## src/rtl/pong_pkg.sv

```systemverilog
// Shared types and defaults for the pong match controller.
// Holds the FSM states, score width and the digit patterns.
package pong_pkg;

  localparam int SCORE_W = 3;

  localparam int DEF_WIN_SCORE    = 5;
  localparam int DEF_SERVE_FRAMES = 60;
  localparam int DEF_BLINK_CYCLES = 25000000;

  typedef logic [SCORE_W-1:0] score_t;

  typedef enum logic [2:0] {
    ST_IDLE,
    ST_SERVE,
    ST_PLAY,
    ST_POINT,
    ST_OVER
  } state_t;

  // Active-low gfedcba pattern for one decimal digit.
  function automatic logic [6:0] seg7_digit(input score_t d);
    logic [6:0] s;
    s = 7'b1111111;
    case (d)
      3'd0: s = 7'b1000000;
      3'd1: s = 7'b1111001;
      3'd2: s = 7'b0100100;
      3'd3: s = 7'b0110000;
      3'd4: s = 7'b0011001;
      3'd5: s = 7'b0010010;
      3'd6: s = 7'b0000010;
      3'd7: s = 7'b1111000;
      default: s = 7'b1111111;
    endcase
    return s;
  endfunction

endpackage

```

## src/rtl/pong_match_ctrl.sv

```systemverilog
// Match-level sequencing for pong: serve, play, scoring, game over.
// Scores and serve direction follow misses reported by the ball path.
import pong_pkg::*;

module pong_match_ctrl #(
  parameter int WIN_SCORE    = DEF_WIN_SCORE,
  parameter int SERVE_FRAMES = DEF_SERVE_FRAMES,
  parameter int BLINK_CYCLES = DEF_BLINK_CYCLES
) (
  input  logic               CLOCK_50,
  input  logic               reset,
  input  logic               frame_tick,
  input  logic               start,
  input  logic               new_game,
  input  logic               miss_left,
  input  logic               miss_right,
  output logic               ball_reset,
  output logic               ball_run,
  output logic               serve_dir,
  output logic [SCORE_W-1:0] score1,
  output logic [SCORE_W-1:0] score2,
  output logic               numbers_active,
  output logic               game_over,
  output logic               winner,
  output logic               blink
);

  localparam int BW =
    (BLINK_CYCLES > 1) ? $clog2(BLINK_CYCLES) : 1;
  localparam logic [BW-1:0] B_LAST = BW'(BLINK_CYCLES - 1);
  localparam logic [7:0]    S_LOAD = 8'(SERVE_FRAMES);
  localparam score_t        S_WIN  = SCORE_W'(WIN_SCORE);

  state_t        state;
  logic [7:0]    srv_cnt;
  logic [BW-1:0] blk_cnt;
  logic          in_rally;

  assign in_rally = (state == ST_SERVE) ||
                    (state == ST_PLAY)  ||
                    (state == ST_POINT);

  // Level outputs come straight from the state.
  assign ball_run       = (state == ST_PLAY);
  assign numbers_active = (state != ST_PLAY);
  assign game_over      = (state == ST_OVER);

  // Match FSM with its counters and registered outputs.
  always_ff @(posedge CLOCK_50 or posedge reset) begin
    if (reset) begin
      state      <= ST_IDLE;
      srv_cnt    <= '0;
      blk_cnt    <= '0;
      score1     <= '0;
      score2     <= '0;
      serve_dir  <= 1'b0;
      winner     <= 1'b0;
      blink      <= 1'b0;
      ball_reset <= 1'b0;
    end else begin
      ball_reset <= 1'b0;
      if (new_game) begin
        score1    <= '0;
        score2    <= '0;
        serve_dir <= 1'b0;
        blink     <= 1'b0;
        blk_cnt   <= '0;
        state     <= ST_IDLE;
      end else if (!start && in_rally) begin
        state <= ST_IDLE;
      end else begin
        unique case (state)
          ST_IDLE: begin
            if (start) begin
              ball_reset <= 1'b1;
              srv_cnt    <= S_LOAD;
              state      <= ST_SERVE;
            end
          end
          ST_SERVE: begin
            if (frame_tick) begin
              srv_cnt <= srv_cnt - 8'd1;
              if (srv_cnt <= 8'd1)
                state <= ST_PLAY;
            end
          end
          ST_PLAY: begin
            if (miss_left && !miss_right) begin
              if (score2 != S_WIN)
                score2 <= score2 + 1'b1;
              serve_dir <= 1'b0;
            end else if (miss_right && !miss_left) begin
              if (score1 != S_WIN)
                score1 <= score1 + 1'b1;
              serve_dir <= 1'b1;
            end
            if (miss_left || miss_right)
              state <= ST_POINT;
          end
          ST_POINT: begin
            if (score1 == S_WIN || score2 == S_WIN) begin
              winner  <= (score2 == S_WIN);
              blk_cnt <= '0;
              blink   <= 1'b0;
              state   <= ST_OVER;
            end else begin
              ball_reset <= 1'b1;
              srv_cnt    <= S_LOAD;
              state      <= ST_SERVE;
            end
          end
          ST_OVER: begin
            if (blk_cnt == B_LAST) begin
              blk_cnt <= '0;
              blink   <= ~blink;
            end else begin
              blk_cnt <= blk_cnt + 1'b1;
            end
          end
          default: state <= ST_IDLE;
        endcase
      end
    end
  end

endmodule

```

## config.mk

```make
export PLATFORM = ihp-sg13g2
export DESIGN_NAME = pong_match_ctrl
export DESIGN_NICKNAME = d
export VERILOG_FILES = /design/src/rtl/pong_pkg.sv /design/src/rtl/pong_match_ctrl.sv
export SDC_FILE = /design/constraint.sdc
export NUM_CORES = 1
export LEC_CHECK = 0
export CORE_MARGIN = 24
export CORE_UTILIZATION = 40
export DETAILED_ROUTE_END_ITERATION = 16
export DONT_BUFFER_PORTS = 1
export GPL_TIMING_DRIVEN = 1
export PLACE_DENSITY = 0.6
export SETUP_SLACK_MARGIN = 0.3
export SLEW_MARGIN = 25
export SYNTH_ARGS = -nofsm -noshare
export SYNTH_HDL_FRONTEND = slang
export SYNTH_SLANG_ARGS = --single-unit
```

## constraint.sdc

```tcl
create_clock -name CLOCK_50 -period 3.06 [get_ports CLOCK_50]
set_input_delay 0.459 -clock CLOCK_50 [delete_from_list [all_inputs] [get_ports CLOCK_50]]
set_output_delay 0.459 -clock CLOCK_50 [all_outputs]
set_load 0.02 [all_outputs]
```

# Word-level counts from Yosys, hierarchy flattened
# Index checks and enable logic that the tools add are counted.
# word_totals
reg_bits	46
inputBits	7
out_inout_bits	13
# op_classes
n_addsub	4
n_lt_le_gt_ge	1
n_eq_ne	22
muxes	43
bitwise	3
n_reduce_logical	27
# ops
operator	n
2-to-1 mux 25 bit	4
2-to-1 mux 3 bit	18
one-hot mux 25 bit (2 select lines)	1
adder 25 x 1 -> 25 bit (second input constant)	1
equality test 25 bit (second input constant)	1
2-to-1 mux 8 bit	3
one-hot mux 8 bit (3 select lines)	1
one-hot mux 3 bit (5 select lines)	1
2-to-1 mux 1 bit	13
!= test 3 x 2 -> 1 bit (second input constant)	4
AND reduction 4 bit	3
!= test 2 bit (second input constant)	5
AND reduction 5 bit	2
nonzero test 2 bit	5
equality test 3 bit (second input constant)	3
nonzero test 3 bit	3
less-or-equal comparator 8 x 1 -> 1 bit (second input constant)	1
!= test 4 x 2 -> 1 bit (second input constant)	2
subtractor 8 x 1 -> 8 bit (second input constant)	1
adder 3 x 1 -> 3 bit (second input constant)	2
equality test 3 x 2 -> 1 bit (second input constant)	2
!= test 3 bit (second input constant)	2
AND reduction 3 bit	2
AND reduction 6 bit	1
other kinds (9)	19

# Logic depth before layout (Yosys ltp)
# Gate-level depths: netlist (run 1).
# logic_depth
depth_word	7
ltp_mapped	9

# Worst setup path before layout (run 1)
# No wires, ideal clock.
# synth_timing
path_type	register to register
startpoint	register blk_cnt[1]
endpoint	register blk_cnt[22]
setup_time_ps	119
t_arrival_ps	1243
slack_ps	1698
path_stages_with_launch	9
period_less_slack_ps	1362
path_cell_list	dfrbpq_1 > and4_1 > buf_8 > nand4_1 > buf_4 > nor3_2 > nand4_1 > a21o_1 > a21o_1
# synth_via
elab_chain_len	5
# synth_lines
element	line_no	source
start, declared	pong_match_ctrl.sv:36	logic [BW-1:0] blk_cnt;
start signal, assigned	pong_match_ctrl.sv:117	blk_cnt <= blk_cnt + 1'b1;
adder 25 x 1 -> 25 bit or equality test 25 bit (tied branches)	pong_match_ctrl.sv:117, pong_match_ctrl.sv:113	
2-to-1 mux 25 bit (*)	pong_match_ctrl.sv:113	if (blk_cnt == B_LAST) begin
one-hot mux 25 bit (2 select lines) (*)	pong_match_ctrl.sv:72	unique case (state)
2-to-1 mux 25 bit (*)	pong_match_ctrl.sv:69	end else if (!start && in_rally) begin
2-to-1 mux 25 bit (*)	pong_match_ctrl.sv:62	if (new_game) begin
# Every way passes the cells marked *; elsewhere a longest branch is shown, timed or not. The select of a mux whose other input is x is not followed.
# A chain may end at the register's enable or synchronous reset.

# Final worst setup path (run 1)
# layout_timing
startpoint	register blk_cnt[1]
endpoint	register blk_cnt[24]
# Same word-level chain as after synthesis.

==> results of run 1 <==
[area by class of cell]
cell class                      instances  area [µm²]
Fill cell                             675        6142
Sequential cell                        46        2253
Multi-Input combinational cell        218        2065
Clock buffer                            9       130.6
Timing Repair Buffer                   16       116.1
Inverter                               20       108.9
Clock inverter                          2       10.89
[worst max path at each step]
stage	slack, ns	endpoint
2_1_floorplan	1.59	ball_reset
3_3_place_gp	1.35	blk_cnt[18]
3_5_place_dp	1.35	blk_cnt[18]
4_1_cts	1.34	blk_cnt[18]
5_1_grt	1.15	blk_cnt[18]
6_report	1.31	blk_cnt[24]
[per-layer routing]
layer / wire length, µm / track usage (%) / vias up
Metal4: 299 / 0.05727 / 2
Metal5: 3 / 0 / -
Metal1: - / - / 1103
Metal2: 3823 / 11.13 / 940
Metal3: 3326 / 7.071 / 58
[power by group through the flow]
stage / logic, mW / clock network [mW] / registers, mW
after floorplan: 0.0395 / 0 / 0.860
after global placement: 0.0472 / 0 / 0.864
after detailed placement: 0.0482 / 0 / 0.864
after CTS: 0.0482 / 0.250 / 0.853
after global routing: 0.0553 / 0.276 / 0.855
final: 0.0479 / 0.241 / 0.854
[cell families after synthesis]
logic type,after synthesis,synth area share (%)
AOI/OAI and AO/OA,87,18.90
xor gates and xnor gates,3,0.9589
buffers and inverters,32,4.914
DFF,46,49.62
muxes,1,0.3995
and+or+nand+nor,127,25.21
[per-stage QoR]
step	hold WS, ns	std cells	worst slack [ns]	power, mW	util [%]
6_report	0.2854	311	1.312	1.143	43.27
5_1_grt	0.2637	311	1.150	1.187	43.27
2_1_floorplan	0.2697	296	1.590	0.8997	-
3_5_place_dp	0.2929	300	1.346	0.9124	41.96
3_3_place_gp	0.2906	300	1.347	0.9111	41.96
4_1_cts	0.2754	311	1.343	1.151	43.27
[cells in the final DEF (no fill, tap or decap), types with 3 or more instances in the layout]
cell type  count
nand4_1       13
nand2b_1       6
a21o_1        16
nor4_1         6
a21oi_1       18
buf_1         16
nor3_1        11
a22oi_1        3
dfrbpq_1      46
o21ai_1       49
nand3b_1       3
xor2_1         3
nand2_1       28
nor2b_1        6
buf_4          9
and2_1        10
inv_1         22
nand3_1       15
nor2_1        19
[sequential cells by signal, summed over array words and instances (netlist names)]
signal	count
state	3
blk_cnt	25
score2	3
score1	3
ball_reset	1
serve_dir	1
blink	1
srv_cnt	8
winner	1
==> flow_summary.toml, run 1 <==
[status]
outcome = "finished, final reports clean"

[sta]
final.setup.tns_ns = 0
rsz0062_at_grt = "no"
worst_pin_slew_ns = 0.4204
max_freq_mhz = 572.2
hold_viol_final = 0
relSlewSlack_pct = 83.23
setup_viol = 0
fin_crit_ns = 1.748
finClkSkew_ns = 0.004792
period_share_pct = 57.11
final_max_slew_viol_count = 0
drv_fanout = 0

[route]
viasPerCell = 6.762
first_iter_violations = 111
routedWlPerCell_um = 23.96
ant_nets = 0
routed-via-count = 2103
drtPass1Iterations = 4
wl_um = 7452
drcViolationCount = 0

[global_route]
grt_pass1_vias = 2086
grt_pass1_wl_um = 12440
grt_max_degree = 12
grt.total_usage_pct = 4.450
grt_overflow = 0
antenna_found_initial = 0

[pwr]
clock_power_share_pct = 21.1
ir_worst_vdd_uv = 2087
p_per_area_nw_per_um2 = 243.9
p_leak_nw = 397.8
switching_share_pct = 15.42
pwr-share-comb_pct = 4.2
p_seq_share_pct = 74.7
p_int_mw = 0.9662
switchingPower_mw = 0.1762

[synthesis]
synth_cell_types = 29
syn_area_um2 = 4541
netlist_top_cells_count = "49 x o21ai_1, 46 x dfrbpq_1, 28 x nand2_1"
seq_area_frac_synth_pct = 49.62
synth_nets = 303
synth.avg_cell_area_um2 = 15.34
synth_seq_cells = 46
syn_inst = 296
synthFlopType = "dfrbpq_1"
yosys.area.top_type = "dfrbpq_1"
synth.area.top_cells = "dfrbpq_1 50%, o21ai_1 9.8%, nand2_1 4.5%"
synth_top_cell_area_share_pct = 49.62
synth_warnings = 1
yosys.cell_count.top_type = "o21ai_1"

[place]
portBuffers = 0
dp_hpwl_um = 5515
gp_congestion = 0.4742
placed_cell_area_um2 = 4543

[worst_setup_path]
slowest_stage = "nand4_1"
startpoint_type = "flip-flop"
worstRegToRegCells = 7
rrSetupSlack_ns = 1.31
critPathTopFamily = "simple AND/OR/NAND/NOR gates"
slowest_delay_ns = 0.37
reg2reg_to = "blk_cnt[24]"
path_class = "reg -> reg"
cp-end-kind = "flip-flop"
path_cells = "and4_1 > nand4_1 > nor2_2 > buf_1 > nand3_1 > a21o_1 > a21o_1"
cp.depth = 7
critPathMostFrequentCell = "a21o_1"
worstSetupStartpoint = "blk_cnt[1]"
worstPathRequired_ns = 3.17
r2r_start = "blk_cnt[1]"
crit_arrival_ns = 1.86
cp.buffers_inverters = 1
path_max_fanout = 8

[die]
taps = 0
die_x_um = 154.6
start_util_pct = 41.95
rows = 27
die_area_um2 = 23890
io-pin-count = 20
die_h_um = 154.6
design.core.area_um2 = 10830

[finish]
fin_nets = 318
final_cell_area_um2 = 4685
drive_gt1_share_pct = 3.859
diodes = 0
synthToLayoutAreaGrowth_pct = 3.156

[worst_hold_path]
hold_path.class = "in -> reg"
holdPathEnd = "score1[1]"
hold_depth = 1
hold_start = "new_game"

[clocking]
htreeDepth = 3
post_cts_resized = 0
cts_setup_buffers = 0
clockRootBuffer = "buf_4"
holdBufCountCts = 0
clock_sinks = 46
cts_max_path_buffers = 2
cts_made_buffers = 9
worstSkewPairLatency_ns = 0.22
path_clk_slew_ns = 0.05
cts_tree = "built"

[job]
cap_viol_max_count = 0
No activity file was read; power rests on OpenSTA's default activity.
==> run 2, diff against run 1 <==
--- a/config.mk
+++ b/config.mk
@@ -5,12 +5,13 @@
 export SDC_FILE = /design/constraint.sdc
 export NUM_CORES = 1
 export LEC_CHECK = 0
+export ABC_AREA = 1
 export CORE_MARGIN = 24
 export CORE_UTILIZATION = 40
 export DETAILED_ROUTE_END_ITERATION = 16
 export DONT_BUFFER_PORTS = 1
 export GPL_TIMING_DRIVEN = 1
-export PLACE_DENSITY = 0.6
+export PLACE_DENSITY = 0.62
 export SETUP_SLACK_MARGIN = 0.3
 export SLEW_MARGIN = 25
 export SYNTH_ARGS = -nofsm -noshare
==> constraint.sdc (replaced) <==
create_clock -name CLOCK_50 -period 1.45 [get_ports CLOCK_50]
set_input_delay 0.2175 -clock CLOCK_50 [delete_from_list [all_inputs] [get_ports CLOCK_50]]
set_output_delay 0.2175 -clock CLOCK_50 [all_outputs]
set_load 0.02 [all_outputs]
==> run 2 against run 1 <==
Against the previous run:
- utilization increased by 9.9 points
- cell count rose by 35%
- highest routed layer unchanged
- maximum frequency increased by 28%
- largest power group unchanged
- worst hold slack worse by 0.25 ns
- synthesized area is 2.4% lower
- count of clock-buffer cells in the layout is 5 higher
==> flow_summary.toml, run 2 <==
[worst_setup_path]
worstPathRequired_ns = 1.56
path_class = "reg -> reg"
rrSetupSlack_ns = 0.09
crit_arrival_ns = 1.48
path_max_fanout = 4
startpoint_type = "flip-flop"
cp-end-kind = "flip-flop"

[global_route]
grt_max_degree = 9
grt.total_usage_pct = 5.137
grt_pass1_wl_um = 14050
grt_pass1_vias = 2370
grt_overflow = 0
antenna_found_initial = 0

[finish]
drive_gt1_share_pct = 28.33
final_cell_mix = "82 x buf_1, 42 x inv_1, 37 x dfrbpq_1"
stdcell_count = 420
largest-register = "blk_cnt"
diodes = 0
largest_register_ffs = 25
final_cell_area_um2 = 5701
fin_nets = 422
fill_cells = 610
reg_top3 = "blk_cnt (25), srv_cnt (8)"
synthToLayoutAreaGrowth_pct = 28.56
layout_commonest_cell = "buf_1"

[clocking]
cts_max_path_buffers = 2
worstSkewPairLatency_ns = 0.24
path_clk_slew_ns = 0.05
cts_made_buffers = 9
clockRootBuffer = "buf_4"
cts_tree = "built"
htreeDepth = 3
clock_sinks = 46

[sta]
fin_crit_ns = 1.364
worst_pin_slew_ns = 0.2512
final.setup.tns_ns = 0
relSlewSlack_pct = 89.98
rsz0062_at_grt = "yes"
drv_fanout = 0
hold_viol_final = 0
final_max_slew_viol_count = 0
finClkSkew_ns = 0.01016
setup_viol = 0
period_share_pct = 94.09
max_freq_mhz = 733.0

[synthesis]
synth.avg_cell_area_um2 = 14.30
synth.area.top_cells = "dfrbpq_1 51%, inv_1 6.3%, nand2_1 6.2%"
yosys.area.top_type = "dfrbpq_1"
synth_warnings = 1
synth_top_cell_area_share_pct = 50.82
netlist_top_cells_count = "51 x inv_1, 46 x dfrbpq_1, 38 x nand2_1"
synthFlopType = "dfrbpq_1"
synth_cell_types = 25
syn_area_um2 = 4434
synth_seq_cells = 46
seq_area_frac_synth_pct = 50.82
syn_inst = 310
yosys.cell_count.top_type = "inv_1"
synth_nets = 317

[place]
dp.cells = 329
gp_congestion = 0.4636
dp_hpwl_um = 5660
portBuffers = 0
placed_cell_area_um2 = 4645

[die]
taps = 0
rows = 27
design.core.area_um2 = 10730
start_util_pct = 41.33
io-pin-count = 20
die_h_um = 153.3
die_x_um = 153.3
die_area_um2 = 23500

[pwr]
switchingPower_mw = 0.6864
clock_power_share_pct = 18.2
p_leak_nw = 343.0
p_per_area_nw_per_um2 = 540.4
pwr-share-comb_pct = 19.1
p_int_mw = 2.394
ir_worst_vdd_uv = 4285
switching_share_pct = 22.28
p_seq_share_pct = 62.8

[route]
viasPerCell = 5.836
ant_nets = 0
first_iter_violations = 140
wl_um = 8785
drtPass1Iterations = 4
drcViolationCount = 0
routed-via-count = 2451
routedWlPerCell_um = 20.92

[status]
outcome = "finished, final reports clean"

[job]
cap_viol_max_count = 0

[worst_hold_path]
hold_path.class = "in -> reg"
-- run 2: routing by layer --
layer | routed length (µm) | up-vias | global-route usage, % | share of wire (%)
Metal1 | - | 1266 | - | -
Metal2 | 4796 | 1083 | 13.97 | 55
Metal5 | 31 | - | 0 | 0.35
Metal4 | 478 | 2 | 0.07686 | 5.4
Metal3 | 3479 | 100 | 7.283 | 40
-- run 2: kinds of logic (layout without fill, tap and decap cells) --
group,Yosys count,after routing,synth area share (%)
AO/OA/AOI/OAI,54,54,11.29
XOR/XNOR,3,3,0.9820
buffers and inverters,59,169,7.651
flip-flops,46,46,50.82
AND/OR/NAND/NOR,148,148,29.26
-- run 2: metrics by stage --
| step | utilization [%] | setup slack, ns | total power [mW] | hold slack, ns |
|---|---|---|---|---|
| floorplan | - | 0.1756 | 2.209 | 0.2703 |
| global placement | 43.29 | 0.1262 | 2.305 | 0.2813 |
| detailed placement | 43.29 | 0.04672 | 2.309 | 0.2837 |
| CTS | 49.10 | 0.07942 | 2.927 | 0.02413 |
| global route | 53.14 | 0.002211 | 3.231 | 0.004959 |
| finish | 53.14 | 0.08569 | 3.081 | 0.03341 |
-- run 2: critical path, cell delays in order (launching register included) --
cell and delay (ns):
dfrbpq_2 0.19, nand2_2 0.07, nor3_2 0.09, nand4_1 0.10, buf_2 0.11, nor3_2 0.14, nand3_1 0.16, nor3_2 0.16
buf_1 0.11, nor2_1 0.03, nand2_1 0.04, o21ai_1 0.05
-- run 2: final cells by class --
type / instances / area, µm² / share of cell area (%)
clock inverters: 2 / 10.89 / 0.1910
repair buffers: 97 / 834.6 / 14.64
multi-input cells: 205 / 2070 / 36.31
clock buffers: 14 / 166.9 / 2.928
flip-flops and latches: 46 / 2270 / 39.82
inverters: 56 / 348.4 / 6.111
-- run 2: worst paths after layout --
kind                                 start          end  depth (start not counted)
worst max register to register  blk_cnt[0]  blk_cnt[22]                         11
worst min register to register  srv_cnt[5]   srv_cnt[5]                          1
worst min-delay path              new_game    serve_dir                          1
min in group asynchronous            reset     state[2]                          1
worst max-delay path            blk_cnt[0]  blk_cnt[22]                         11
max in group asynchronous            reset   blk_cnt[0]                          2
-- run 2: what timing repair did --
action	CTS	global route
endpoints found under the hold margin	0	2
setup endpoints to repair	34	39
setup buffers	48	26
cloned	0	0
pin swaps	28	29
gates resized for setup	25	45
hold buffers	0	1
-- run 2: power by group through the flow --
stage	registers, mW	clock network, mW	logic, mW
after floorplan	1.95	0	0.261
final	1.93	0.560	0.587
after detailed placement	1.95	0	0.357
after CTS	1.92	0.584	0.417
after global placement	1.95	0	0.355
after global routing	1.94	0.640	0.650
==> run 3, diff against run 2 <==
--- a/config.mk
+++ b/config.mk
@@ -7,12 +7,14 @@
 export LEC_CHECK = 0
 export ABC_AREA = 1
 export CORE_MARGIN = 24
-export CORE_UTILIZATION = 40
+export CORE_UTILIZATION = 55
 export DETAILED_ROUTE_END_ITERATION = 16
 export DONT_BUFFER_PORTS = 1
 export GPL_TIMING_DRIVEN = 1
-export PLACE_DENSITY = 0.62
+export PLACE_DENSITY = 0.8
+export RECOVER_POWER = 50
 export SETUP_SLACK_MARGIN = 0.3
+export SKIP_CTS_REPAIR_TIMING = 1
 export SLEW_MARGIN = 25
 export SYNTH_ARGS = -nofsm -noshare
 export SYNTH_HDL_FRONTEND = slang
==> run 3 against run 2 <==
Against the previous run:
- the flow now finishes with violations (negative setup slack)
- maximum frequency decreased by 9.6%
- clock skew about the same
- first-iteration DRC count decreased by 2.1%
- largest cell class unchanged
==> flow_summary.toml, run 3 (synthesis results as in run 2) <==
[die]
die_h_um = 137.8
die_x_um = 137.8
io-pin-count = 20
die_area_um2 = 18990
rows = 23
taps = 0
design.core.area_um2 = 7804
start_util_pct = 56.82

[place]
place_worst_setup_slack_ns = 0.02995
gp_congestion = 0.4655
portBuffers = 0
dp_hpwl_um = 5492

[global_route]
antenna_found_initial = 0
grt_max_degree = 9
grt_pass1_wl_um = 11480
grt_overflow = 0
grt_pass1_vias = 2109
grt.total_usage_pct = 5.113

[sta]
fin_ws_ns = -0.05946
hold_viol_final = 0
period_share_pct = 104.1
fin_crit_ns = 1.509
max_freq_mhz = 662.5
whs_ns = 0.03633
setup_viol = 6
finClkSkew_ns = 0.009940
drv_fanout = 0
relSlewSlack_pct = 90.67
rsz0062_at_grt = "yes"
final_max_slew_viol_count = 0
worst_pin_slew_ns = 0.2339

[pwr]
p_per_area_nw_per_um2 = 563.2
power_mw = 2.906
ir_worst_vdd_uv = 5773
p_leak_nw = 190.8

[route]
ant_nets = 0
wl_um = 7651
routedWlPerCell_um = 20.57
viasPerCell = 5.852
drcViolationCount = 0
drtPass1Iterations = 4
routed-via-count = 2177
first_iter_violations = 137

[finish]
final_core_util_pct = 66.12
diodes = 0
largest_register_ffs = 25
fin_nets = 374
synthToLayoutAreaGrowth_pct = 16.37
drive_gt1_share_pct = 23.66
final_cell_mix = "47 x inv_1, 44 x buf_1, 38 x dfrbpq_1"
largest-register = "blk_cnt"
layout_commonest_cell = "inv_1"
fill_cells = 387
reg_top3 = "blk_cnt (25), srv_cnt (8)"

[worst_setup_path]
worstPathRequired_ns = 1.56
path_max_fanout = 4
cp-end-kind = "flip-flop"
startpoint_type = "flip-flop"
path_class = "reg -> reg"
crit_arrival_ns = 1.62

[clocking]
cts_max_path_buffers = 2
path_clk_slew_ns = 0.05
cts_tree = "built"
clockRootBuffer = "buf_4"
cts_made_buffers = 9
htreeDepth = 3
clock_sinks = 46
worstSkewPairLatency_ns = 0.23

[worst_hold_path]
hold_path.class = "in -> reg"

[status]
outcome = "finished with violations"
violations = "negative setup slack"

[job]
cap_viol_max_count = 0
==> run 3: cell count changes in the layout (fill, tap and decap cells not counted), sizes merged <==
cell         previous run  this run
buf                   110        63
dlygate4sd3             1         0
==> run 3: path summary, 6_finish.rpt <==
kind	start	to	slack, ns	depth (start not counted)
worst max-delay path	blk_cnt[0]	blk_cnt[24]	-0.06	9
worst min-delay path	new_game	score1[2]	0.04	1
worst max register to register	blk_cnt[0]	blk_cnt[24]	-0.06	9
worst min register to register	blk_cnt[23]	blk_cnt[23]	0.30	2
max in group asynchronous	reset	blk_cnt[16]	0.64	3
min in group asynchronous	reset	srv_cnt[6]	0.32	1
==> run 3: worst max-delay path: stages, from the launching register on <==
cell	delay (ns)
dfrbpq_2	0.20
nand2_2	0.06
nor3_2	0.12
nand4_1	0.24
nor3_2	0.19
nand3_1	0.17
nor3_2	0.19
nand2_2	0.09
nand2_2	0.04
nor2b_2	0.09
==> run 3: area by class of cell <==
type	instances	area, µm²	area share [%]
multi-input combinational	205	1990	38.57
sequential	46	2268	43.95
timing repair buffer	49	384.7	7.454
clock buffer	14	166.9	3.235
clock inverter	2	10.89	0.2110
inverter	56	339.3	6.575
==> run 3: per-stage QoR <==
stage | setup TNS (ns) | area [µm²] | instances
2_1_floorplan | 0 | 4509 | 310
3_3_place_gp | 0 | 4661 | 329
3_5_place_dp | 0 | 4661 | 329
4_1_cts | 0 | 4839 | 345
5_1_grt | -0.9137 | 5160 | 372
6_report | -0.2070 | 5160 | 372
==> run 3: per-layer routing <==
layer / track usage [%] / wire length (µm) / vias to the layer above
Metal5: 0 / 0 / -
Metal4: 0 / 133 / 0
Metal3: 8.388 / 3285 / 31
Metal2: 12.53 / 4232 / 977
Metal1: - / - / 1169
==> run 3: power breakdown <==
group	internal [mW]	total, mW	switching (mW)
registers	1.86	1.93	0.0752
clock network	0.271	0.552	0.281
logic	0.148	0.422	0.274
